`src/rtl/multicycle_ctrl_fsm.sv`:
```
// ---------------------------------------------------------------------------
// multicycle_ctrl_fsm
//   Multicycle processor control unit. Sequences each instruction through
//   FETCH / DECODE / EXECUTE / MEM / WRITEBACK, decodes the opcode from the
//   instruction register and drives every datapath control strobe.
//   Supports R-type, LW, SW, BEQ, J and ADDI, memory wait states through
//   mem_ready, a sticky illegal-opcode trap and a retired-instruction counter.
//
// Ports
//   clk          in   rising-edge clock
//   reset        in   synchronous, active-high reset
//   opCode       in   opcode field of the instruction register
//   mem_ready    in   memory completes its access this cycle
//   PCWrite .. RegDst        out  1-bit datapath strobes
//   ALUOp, ALUSrcB, PCSource out  2-bit datapath selects
//   state        out  current state encoding (debug)
//   illegal_op   out  sticky flag: an unknown opcode was decoded
//   instr_count  out  retired-instruction count (wraps)
// ---------------------------------------------------------------------------
module multicycle_ctrl_fsm #(
  parameter int                     OPCODE_W    = 6,
  parameter int                     CNT_W       = 32,
  parameter bit                     MEM_WAIT_EN = 1'b1,
  parameter logic [OPCODE_W-1:0]    OP_RTYPE    = OPCODE_W'(0),
  parameter logic [OPCODE_W-1:0]    OP_LW       = OPCODE_W'(35),
  parameter logic [OPCODE_W-1:0]    OP_SW       = OPCODE_W'(43),
  parameter logic [OPCODE_W-1:0]    OP_BEQ      = OPCODE_W'(4),
  parameter logic [OPCODE_W-1:0]    OP_J        = OPCODE_W'(2),
  parameter logic [OPCODE_W-1:0]    OP_ADDI     = OPCODE_W'(8)
) (
  input  logic                clk,
  input  logic                reset,
  input  logic [OPCODE_W-1:0] opCode,
  input  logic                mem_ready,
  output logic                PCWrite,
  output logic                PCWriteCond,
  output logic                IorD,
  output logic                MemRead,
  output logic                MemWrite,
  output logic                MemtoReg,
  output logic                IRWrite,
  output logic                ALUSrcA,
  output logic                RegWrite,
  output logic                RegDst,
  output logic [1:0]          ALUOp,
  output logic [1:0]          ALUSrcB,
  output logic [1:0]          PCSource,
  output logic [3:0]          state,
  output logic                illegal_op,
  output logic [CNT_W-1:0]    instr_count
);

  typedef enum logic [3:0] {
    S_FETCH  = 4'd0,
    S_DECODE = 4'd1,
    S_MEMADR = 4'd2,
    S_MEMRD  = 4'd3,
    S_MEMWB  = 4'd4,
    S_MEMWR  = 4'd5,
    S_EXEC   = 4'd6,
    S_RWB    = 4'd7,
    S_BRANCH = 4'd8,
    S_JUMP   = 4'd9,
    S_ADDIEX = 4'd10,
    S_ADDIWB = 4'd11,
    S_TRAP   = 4'd12
  } state_t;

  state_t           r_state;
  logic [CNT_W-1:0] r_instr_count;
  logic             r_illegal_op;
  logic             w_rdy;

  // With wait states disabled the memory is assumed to always complete.
  assign w_rdy = mem_ready | ~MEM_WAIT_EN;

  // NOTE: sequential state uses non-blocking (<=) so every register samples
  // the pre-edge values; blocking here would create order-dependent races.
  always_ff @(posedge clk) begin
    if (reset) begin
      r_state       <= S_FETCH;
      r_instr_count <= '0;
      r_illegal_op  <= 1'b0;
    end else begin
      case (r_state)
        S_FETCH:  if (w_rdy) r_state <= S_DECODE;
        S_DECODE: begin
          if (opCode == OP_LW || opCode == OP_SW) r_state <= S_MEMADR;
          else if (opCode == OP_RTYPE)            r_state <= S_EXEC;
          else if (opCode == OP_BEQ)              r_state <= S_BRANCH;
          else if (opCode == OP_J)                r_state <= S_JUMP;
          else if (opCode == OP_ADDI)             r_state <= S_ADDIEX;
          else begin
            r_state      <= S_TRAP;
            r_illegal_op <= 1'b1;
          end
        end
        // IR is still stable here, so opCode is re-read instead of copied.
        S_MEMADR: r_state <= (opCode == OP_LW) ? S_MEMRD : S_MEMWR;
        S_MEMRD:  if (w_rdy) r_state <= S_MEMWB;
        S_MEMWR: begin
          if (w_rdy) begin
            r_state       <= S_FETCH;
            r_instr_count <= r_instr_count + 1'b1;
          end
        end
        S_EXEC:   r_state <= S_RWB;
        S_ADDIEX: r_state <= S_ADDIWB;
        S_MEMWB, S_RWB, S_ADDIWB, S_BRANCH, S_JUMP: begin
          r_state       <= S_FETCH;
          r_instr_count <= r_instr_count + 1'b1;
        end
        S_TRAP:   r_state <= S_TRAP;
        default:  r_state <= S_FETCH;
      endcase
    end
  end

  // Moore outputs decoded from the current state. FETCH qualifies the PC and
  // IR writes with rdy so a stalled fetch increments the PC only once.
  always_comb begin
    // NOTE: every output gets a default before the case so no path leaves one
    // unassigned, which would otherwise infer a latch.
    PCWrite     = 1'b0;
    PCWriteCond = 1'b0;
    IorD        = 1'b0;
    MemRead     = 1'b0;
    MemWrite    = 1'b0;
    MemtoReg    = 1'b0;
    IRWrite     = 1'b0;
    ALUSrcA     = 1'b0;
    RegWrite    = 1'b0;
    RegDst      = 1'b0;
    ALUOp       = 2'b00;
    ALUSrcB     = 2'b00;
    PCSource    = 2'b00;
    case (r_state)
      S_FETCH: begin
        MemRead = 1'b1;
        ALUSrcB = 2'b01;
        IRWrite = w_rdy;
        PCWrite = w_rdy;
      end
      S_DECODE: ALUSrcB = 2'b11;
      S_MEMADR, S_ADDIEX: begin
        ALUSrcA = 1'b1;
        ALUSrcB = 2'b10;
      end
      S_MEMRD: begin
        MemRead = 1'b1;
        IorD    = 1'b1;
      end
      S_MEMWR: begin
        MemWrite = 1'b1;
        IorD     = 1'b1;
      end
      S_MEMWB: begin
        RegWrite = 1'b1;
        MemtoReg = 1'b1;
      end
      S_ADDIWB: RegWrite = 1'b1;
      S_EXEC: begin
        ALUSrcA = 1'b1;
        ALUOp   = 2'b10;
      end
      S_RWB: begin
        RegWrite = 1'b1;
        RegDst   = 1'b1;
      end
      S_BRANCH: begin
        ALUSrcA     = 1'b1;
        ALUOp       = 2'b01;
        PCWriteCond = 1'b1;
        PCSource    = 2'b01;
      end
      S_JUMP: begin
        PCWrite  = 1'b1;
        PCSource = 2'b10;
      end
      default: ;
    endcase
    // Architectural writes are suppressed for the whole reset cycle, even
    // though the state register only returns to FETCH on the next edge.
    if (reset) begin
      PCWrite     = 1'b0;
      PCWriteCond = 1'b0;
      IRWrite     = 1'b0;
      MemWrite    = 1'b0;
      RegWrite    = 1'b0;
    end
  end

  assign state       = r_state;
  assign illegal_op  = r_illegal_op;
  assign instr_count = r_instr_count;

endmodule

```
`config.mk`:
```
export PLATFORM = asap7
export DESIGN_NAME = multicycle_ctrl_fsm
export DESIGN_NICKNAME = d
export VERILOG_FILES = /design/src/rtl/multicycle_ctrl_fsm.sv
export SDC_FILE = /design/constraint.sdc
export NUM_CORES = 1
export LEC_CHECK = 0
export BUFFER_PORTS_ARGS = -buffer_cell BUFx2_ASAP7_75t_R
export CAP_MARGIN = 20
export CORE_MARGIN = 0.5
export CORE_UTILIZATION = 55
export CORNER = BC
export DETAILED_ROUTE_END_ITERATION = 6
export PLACE_DENSITY = 0.79
export SLEW_MARGIN = 0
export SYNTH_ARGS = -nofsm -noshare
export SYNTH_HDL_FRONTEND = slang
export SYNTH_SLANG_ARGS = --single-unit
```
`constraint.sdc`:
```
# times in ps, capacitances in fF
create_clock -name clk -period 256 [get_ports clk]
set_input_delay 25.6 -clock clk [delete_from_list [all_inputs] [get_ports clk]]
set_output_delay 25.6 -clock clk [all_outputs]
set_load 5 [all_outputs]
```
==> impl_metrics.json, run 1 <==
{
  "drive_gt1_frac": 0.394,
  "rsz0062_at_grt": "no",
  "fp.dieH_um": 9.09,
  "start_util": 0.571,
  "fmax_mhz": 4190,
  "clock_path_buffers": 2,
  "cts_tree": "built",
  "cts_root_buf": "BUFx2",
  "insertion_delay_ps": 40,
  "synth_ff_type": "DFFHQNx1",
  "vias": 2949,
  "grt_max_degree": 29,
  "p_per_area_mw_per_mm2": 20600,
  "dieWidth_um": 9.09,
  "dp_hpwl_um": 551,
  "viasPerCell": 7.00,
  "seq_area_um2": 10.8,
  "clock-skew-final_ps": 4.11,
  "drv_cap": 0,
  "nNetsFinal": 371,
  "max-slew-margin-rel": 0.757,
  "htreeDepth": 2,
  "synth.top_cell.area_share": 0.300,
  "fin_cells": 421,
  "num_rows": 29,
  "overflow": 0,
  "firstDrtPassIters": 4,
  "postRouteAntennaNets": 0,
  "globalplace.congestion": 0.515,
  "grt_pass1_vias": 2683,
  "place_inst": 413,
  "wl_um": 720,
  "setup-violations-final": 0,
  "die_area_um2": 82.6,
  "final.min_clock_period_ps": 239,
  "grt.total_usage": 0.110,
  "ys_ff_latch": 37,
  "path_max_fanout": 22,
  "fillCellCount": 364,
  "synth_nets": 314,
  "netlist_area_um2": 36.0,
  "wl_per_cell_um": 1.71,
  "cts_resized": 0,
  "critPathRequiredTime_ps": 283,
  "total_power_w": 0.000865,
  "cp.arrival_ps": 266,
  "synthArstFlopShare": 0,
  "synth_area_leader_cell": "DFFHQNx1",
  "synth_most_common_cell": "INVx1",
  "drt_iter0_markers": 76,
  "numCtsBuffers": 5,
  "hold_viol": 0,
  "grt_pass1_wl_um": 1150,
  "period_share": 0.933,
  "num_antenna_cells": 0,
  "clk_pin_slew_ps": 27,
  "tightest_slew_ps": 77.9,
  "run_status": "complete, no violations",
  "yosys_warnings": 1,
  "start_kind": "register",
  "multiInputGateArea_um2": 21.7,
  "syn_area_per_cell_um2": 0.118,
  "synthCells": 305,
  "ys_seq_area_frac": 0.300,
  "finalMaxSlewViolations": 0,
  "io_buffers": 61,
  "cts_setup_buffers": 0,
  "setup-tns-final_ps": 0,
  "yosysUniqueCellTypes": 36,
  "cts_sinks": 37,
  "ir_worst_vdd_mv": 5.05,
  "drc_errors": 0,
  "p_leak_nw": 27.6,
  "syn2layout_area_growth_pct": 16.7,
  "core_area_um2": 63.0,
  "synth_common_cells": "INVx1, DFFHQNx1, OR3x1",
  "hold_buffers": 0,
  "hold_path_class": "primary input to register",
  "critPathKind": "register to register",
  "crit_path_end_kind": "register",
  "synth_area_leaders": "DFFHQNx1, OR3x1, AND2x2",
  "ios": 62
}
-- cells in the final DEF (no fill, tap or decap), types with 2 or more instances in the layout --
cell / n
NOR3x1: 3
BUFx12: 2
OR4x2: 6
BUFx2: 67
AND2x2: 23
OAI21x1: 15
OR3x1: 26
AOI21x1: 7
XNOR2x2: 8
OR4x1: 16
OR2x4: 4
NAND2x1: 12
OR5x1: 14
AND4x1: 2
DFFHQNx1: 37
OA211x2: 4
XOR2x2: 2
INVx1: 41
OA21x2: 10
NOR2x1: 11
AO32x1: 4
BUFx3: 5
AND3x1: 18
OR2x2: 5
AO21x1: 10
-- power by group --
part           internal (W)  total, W  switching, W
clock             0.0000839  0.000159     0.0000749
sequential         0.000247  0.000264     0.0000170
combinational      0.000181  0.000442      0.000261
-- layout make-up --
type                       count  share of cell area
sequential                    37               0.257
multi-input combinational    209               0.517
timing repair buffer          67               0.120
tap                           58              0.0403
inverter                      42              0.0444
clock buffer                   8              0.0215
-- logic make-up after synthesis --
group           synth area share
xor+xnor                  0.0446
buf+inv                   0.0965
compound gates             0.168
flops                      0.300
simple gates               0.391
-- metrics by stage --
stage,setup WS (ps),hold slack [ps],area (µm²),utilization
global placement,25.8,40.9,41.1,0.652
floorplan,44.6,30.5,36.0,-
CTS,16.4,5.74,42.0,0.667
finish,17.1,7.03,42.0,0.667
detailed placement,23.0,42.5,41.1,0.652
global route,8.92,5.96,42.0,0.667
-- sequential cells by signal, summed over array words and instances, names as in the netlist --
signal	cells
instr_count	32
illegal_op	1
state	4
-- critical path: stages, from the launching register on --
cell      delay (ps)
DFFHQNx1          54
OR3x2             39
OR3x1             23
OR4x2             58
OR4x1             38
AOI21x1            9
-- layer usage --
| layer | up-vias | wire length [µm] | share of wire | global-route usage |
|---|---|---|---|---|
| M4 | 45 | 68 | 0.094 | 0.0275 |
| M5 | 0 | 27 | 0.038 | 0.0324 |
| M6 | 0 | 0 | 0 | 0 |
| M3 | 192 | 347 | 0.48 | 0.213 |
| M2 | 1528 | 277 | 0.38 | 0.264 |
| M1 | 1184 | - | - | - |
| M7 | - | 0 | 0 | 0 |
-- final timing paths --
| kind | start | to | slack, ps | depth (start not counted) |
|---|---|---|---|---|
| max | instr_count[4] | instr_count[26] | 17 | 5 |
| min | reset | instr_count[30] | 7 | 2 |
| max reg2reg | instr_count[4] | instr_count[26] | 17 | 5 |
| min reg2reg | instr_count[6] | instr_count[6] | 43 | 1 |
Power figures use the tool's default switching activity.
==> inputs of run 2 (changes only) <==
--- a/config.mk
+++ b/config.mk
@@ -7,8 +7,10 @@
 export LEC_CHECK = 0
 export BUFFER_PORTS_ARGS = -buffer_cell BUFx2_ASAP7_75t_R
 export CAP_MARGIN = 20
+export CELL_PAD_IN_SITES_DETAIL_PLACEMENT = 1
+export CELL_PAD_IN_SITES_GLOBAL_PLACEMENT = 1
 export CORE_MARGIN = 0.5
-export CORE_UTILIZATION = 55
+export CORE_UTILIZATION = 42
 export CORNER = BC
 export DETAILED_ROUTE_END_ITERATION = 6
 export PLACE_DENSITY = 0.79
==> constraint.sdc (replaced) <==
# times in ps, capacitances in fF
create_clock -name clk -period 256 [get_ports clk]
set_input_delay 25.6 -clock clk [delete_from_list [all_inputs] [get_ports clk]]
set_output_delay 25.6 -clock clk [all_outputs]
set_load 10 [all_outputs]
==> impl_metrics.json, run 2 (same netlist as run 1, synthesis figures left out) <==
{
  "start_util": 0.427,
  "layout_commonest_cell": "BUFx2",
  "core_area_um2": 84.3,
  "overflow": 0,
  "crit_path_end_kind": "register",
  "fin_util": 0.498,
  "path_max_fanout": 22,
  "p_per_area_mw_per_mm2": 21800,
  "crit_cells": 5,
  "num_antenna_cells": 0,
  "worst-path-buf-inv": 0,
  "total_power_w": 0.000915,
  "setup-tns-final_ps": 0,
  "grt_max_degree": 26,
  "globalplace.congestion": 0.538,
  "num_rows": 34,
  "cp.arrival_ps": 270,
  "start_kind": "register",
  "setup_slack_ps": 14.1,
  "crit_path_frequent_cell": "OR4x2",
  "period_share": 0.945,
  "r2r_end": "instr_count[26]",
  "crit_chain": "OR4x2 > OR3x1 > OR4x2 > OR4x1 > AOI21x1",
  "viasPerCell": 6.94,
  "r2r_start": "instr_count[0]",
  "drv_cap": 0,
  "tightest_slew_ps": 81.8,
  "grt_pass1_wl_um": 1240,
  "grt.total_usage": 0.0923,
  "layout_common_cells": "BUFx2, INVx1, DFFHQNx1",
  "critPathKind": "register to register",
  "largest_reg_flops": 32,
  "dp_hpwl_um": 597,
  "ir_worst_vdd_mv": 7.12,
  "syn2layout_area_growth_pct": 16.7,
  "postRouteAntennaNets": 0,
  "post-place-ws_ps": 21.7,
  "cts_resized": 0,
  "cp_slowest_stage_delay_ps": 58,
  "insertion_delay_ps": 39,
  "fin_area_um2": 42.0,
  "finalMaxSlewViolations": 0,
  "dpl_cell_area_um2": 41.4,
  "clock_path_buffers": 2,
  "ios": 62,
  "r2r_slack_ps": 14,
  "slowest_stage": "OR4x2",
  "drive_gt1_frac": 0.394,
  "dieWidth_um": 10.3,
  "fillCellCount": 627,
  "rsz0062_at_grt": "no",
  "cts_root_buf": "BUFx2",
  "nNetsFinal": 372,
  "fp.dieH_um": 10.3,
  "fmax_mhz": 4130,
  "crit_family": "simple AND/OR/NAND/NOR gates",
  "cts_tree": "built",
  "setup-violations-final": 0,
  "clk_pin_slew_ps": 26,
  "r2r_cells": 5,
  "cts_sinks": 37,
  "wl_per_cell_um": 1.79,
  "hold_buffers": 0,
  "clock-skew-final_ps": 3.62,
  "seq_area_um2": 10.8,
  "htreeDepth": 2,
  "drc_errors": 0,
  "drt_iter0_markers": 66,
  "run_status": "complete, no violations",
  "hold_viol": 0,
  "hold_path_class": "primary input to register",
  "crit_start": "instr_count[0]",
  "cts_setup_buffers": 0,
  "wl_um": 772,
  "grt_pass1_vias": 2850,
  "die_area_um2": 105,
  "numCtsBuffers": 5,
  "final.min_clock_period_ps": 242,
  "vias": 2993,
  "io_buffers": 61,
  "firstDrtPassIters": 4,
  "crit_end": "instr_count[26]",
  "p_leak_nw": 27.2,
  "max-slew-margin-rel": 0.744,
  "critPathRequiredTime_ps": 284,
  "multiInputGateArea_um2": 21.7
}
## run 2: cell types whose count changed in the layout (fill, tap and decap cells not counted)
cell and delta:
BUFx6f -1, BUFx12 -2, BUFx4f +1, BUFx3 +2
## run 2: worst register-to-register path: cells and delay by family, from the launching register on
kind / cells / stage delay (ps)
AND/OR/NAND/NOR: 4 / 170
flip-flops: 1 / 52
AO/OA/AOI/OAI: 1 / 9
## run 2: worst min path at each step
stage	slack, ps	depth (start not counted)	endpoint	from
detailed placement	42	1	instr_count[6]	instr_count[6]
finish	8	2	instr_count[30]	reset
CTS	7	2	instr_count[30]	reset
global placement	42	1	instr_count[6]	instr_count[6]
global route	7	2	instr_count[30]	reset
floorplan	30	2	instr_count[14]	reset
## run 2: final cells by class
type,count,share of cell area
multi-input combinational,209,0.517
sequential,37,0.257
timing repair buffer,68,0.121
tap,68,0.0473
inverter,42,0.0445
clock buffer,7,0.0132
## run 2: metal layers
layer,vias to the layer above,global-route usage,routed length (µm)
M7,-,0,0
M6,0,0,0
M5,0,0.0240,22
M4,44,0.0167,49
M3,141,0.184,374
M2,1623,0.222,325
M1,1185,-,-
## run 2: where the power goes
group          total [W]  switching [W]  internal, W  leakage [nW]
combinational   0.000536       0.000351     0.000184          20.8
sequential      0.000266      0.0000194     0.000247          6.09
clock           0.000113      0.0000722    0.0000408         0.348
total           0.000915       0.000443     0.000472          27.2
## run 2: through the flow
step	std cells	hold slack (ps)
after detailed placement	424	42.0
after global placement	424	41.5
after floorplan	305	30.5
after CTS	431	7.37
final	431	7.83
after global routing	431	7.14
==> inputs of run 3 (changes only) <==
--- a/config.mk
+++ b/config.mk
@@ -13,7 +13,7 @@
 export CORE_UTILIZATION = 42
 export CORNER = BC
 export DETAILED_ROUTE_END_ITERATION = 6
-export PLACE_DENSITY = 0.79
+export PLACE_DENSITY = 0.87
 export SLEW_MARGIN = 0
 export SYNTH_ARGS = -nofsm -noshare
 export SYNTH_HDL_FRONTEND = slang
==> impl_metrics.json, run 3 (same netlist as run 1, synthesis figures left out) <==
{
  "numCtsBuffers": 5,
  "setup_slack_ps": 15.3,
  "grt_max_degree": 27,
  "die_area_um2": 105,
  "dieWidth_um": 10.3,
  "clock_path_buffers": 2,
  "post-place-ws_ps": 21.3,
  "wl_per_cell_um": 1.79,
  "r2r_end": "instr_count[26]",
  "period_share": 0.940,
  "wl_um": 771,
  "core_area_um2": 84.3,
  "rsz0062_at_grt": "no",
  "cp.arrival_ps": 269,
  "fp.dieH_um": 10.3,
  "hold_viol": 0,
  "run_status": "complete, no violations",
  "grt_pass1_wl_um": 1280,
  "ios": 62,
  "start_util": 0.427,
  "globalplace.congestion": 0.541,
  "grt.total_usage": 0.0961,
  "postRouteAntennaNets": 0,
  "fmax_mhz": 4160,
  "place_inst": 423,
  "insertion_delay_ps": 40,
  "cts_sinks": 37,
  "htreeDepth": 2,
  "r2r_start": "instr_count[0]",
  "largest_reg_flops": 32,
  "clock-skew-final_ps": 3.50,
  "total_power_w": 0.000919,
  "start_kind": "register",
  "final.min_clock_period_ps": 241,
  "cts_tree": "built",
  "cts_root_buf": "BUFx2",
  "layout_common_cells": "BUFx2, INVx1, DFFHQNx1",
  "fin_cells": 431,
  "io_buffers": 61,
  "dr_wl_m3_um": 387,
  "tightest_slew_ps": 77.7,
  "num_antenna_cells": 0,
  "syn2layout_area_growth_pct": 16.6,
  "crit_path_end_kind": "register",
  "drive_gt1_frac": 0.394,
  "setup-tns-final_ps": 0,
  "clk_pin_slew_ps": 28,
  "drt_iter0_markers": 78,
  "critPathKind": "register to register",
  "drv_cap": 0,
  "hold_buffers": 0,
  "drc_errors": 0,
  "firstDrtPassIters": 4,
  "overflow": 0,
  "p_per_area_mw_per_mm2": 21900,
  "p_leak_nw": 27.2,
  "holdPathStages": 2,
  "r2r_slack_ps": 15,
  "cts_setup_buffers": 0,
  "holdWs_ps": 7.12,
  "ir_worst_vdd_mv": 6.07,
  "nNetsFinal": 371,
  "hold_path_class": "primary input to register",
  "r2r_cells": 5,
  "num_rows": 34,
  "finalMaxSlewViolations": 0,
  "setup-violations-final": 0,
  "min_from": "reset",
  "holdPathEnd": "instr_count[24]",
  "vias": 2929,
  "critPathRequiredTime_ps": 285,
  "layout_commonest_cell": "BUFx2",
  "wl_m4_um": 55,
  "cts_resized": 0,
  "viasPerCell": 6.80,
  "m2_length_um": 306,
  "dp_hpwl_um": 606,
  "grt_pass1_vias": 2853,
  "max-slew-margin-rel": 0.757,
  "path_max_fanout": 22
}
## run 3: cell types whose count changed in the layout (fill, tap and decap cells not counted)
cell,before,now
BUFx3,7,6
INVx3,1,2
## run 3: worst max-delay path, stage by stage, from the launching register on
cell and delay [ps]:
DFFHQNx1 53, OR4x2 41, OR3x1 23, OR4x2 59, OR4x1 38, AOI21x1 10
## run 3: final cells by class
cell class,instances,area (µm²)
Fill cell,631,42.3
Clock buffer,7,0.554
Clock inverter,1,0.0729
Timing Repair Buffer,67,4.97
Inverter,42,1.87
Tap cell,68,1.98
Sequential cell,37,10.8
Multi-Input combinational cell,209,21.7
## run 3: layer usage
metal / global-route usage / vias to the layer above / share of wire
M7: 0 / - / 0
M6: 0 / 0 / 0
M5: 0.0240 / 0 / 0.029
M4: 0.0283 / 43 / 0.071
M3: 0.196 / 151 / 0.50
M2: 0.217 / 1551 / 0.40
M1: - / 1184 / -
## run 3: worst max path at each step
stage	from	slack (ps)	end	cells after the start
after floorplan	state[3]	23	PCWriteCond	5
after global placement	instr_count[0]	26	instr_count[26]	5
after detailed placement	instr_count[0]	21	instr_count[26]	5
after CTS	state[3]	16	PCWriteCond	6
after global routing	state[3]	7	PCWriteCond	6
final	instr_count[0]	15	instr_count[26]	5
## run 3: through the flow
step | util | instance area [µm²]
final | 0.498 | 41.9
after global routing | 0.498 | 41.9
after CTS | 0.498 | 41.9
after detailed placement | 0.490 | 41.3
after global placement | 0.490 | 41.3
after floorplan | - | 36.0
## run 3: report_power, final
group	internal (W)	total, W	switching [W]
Sequential	0.000247	0.000264	0.0000174
Combinational	0.000182	0.000535	0.000354
Clock	0.0000429	0.000119	0.0000765
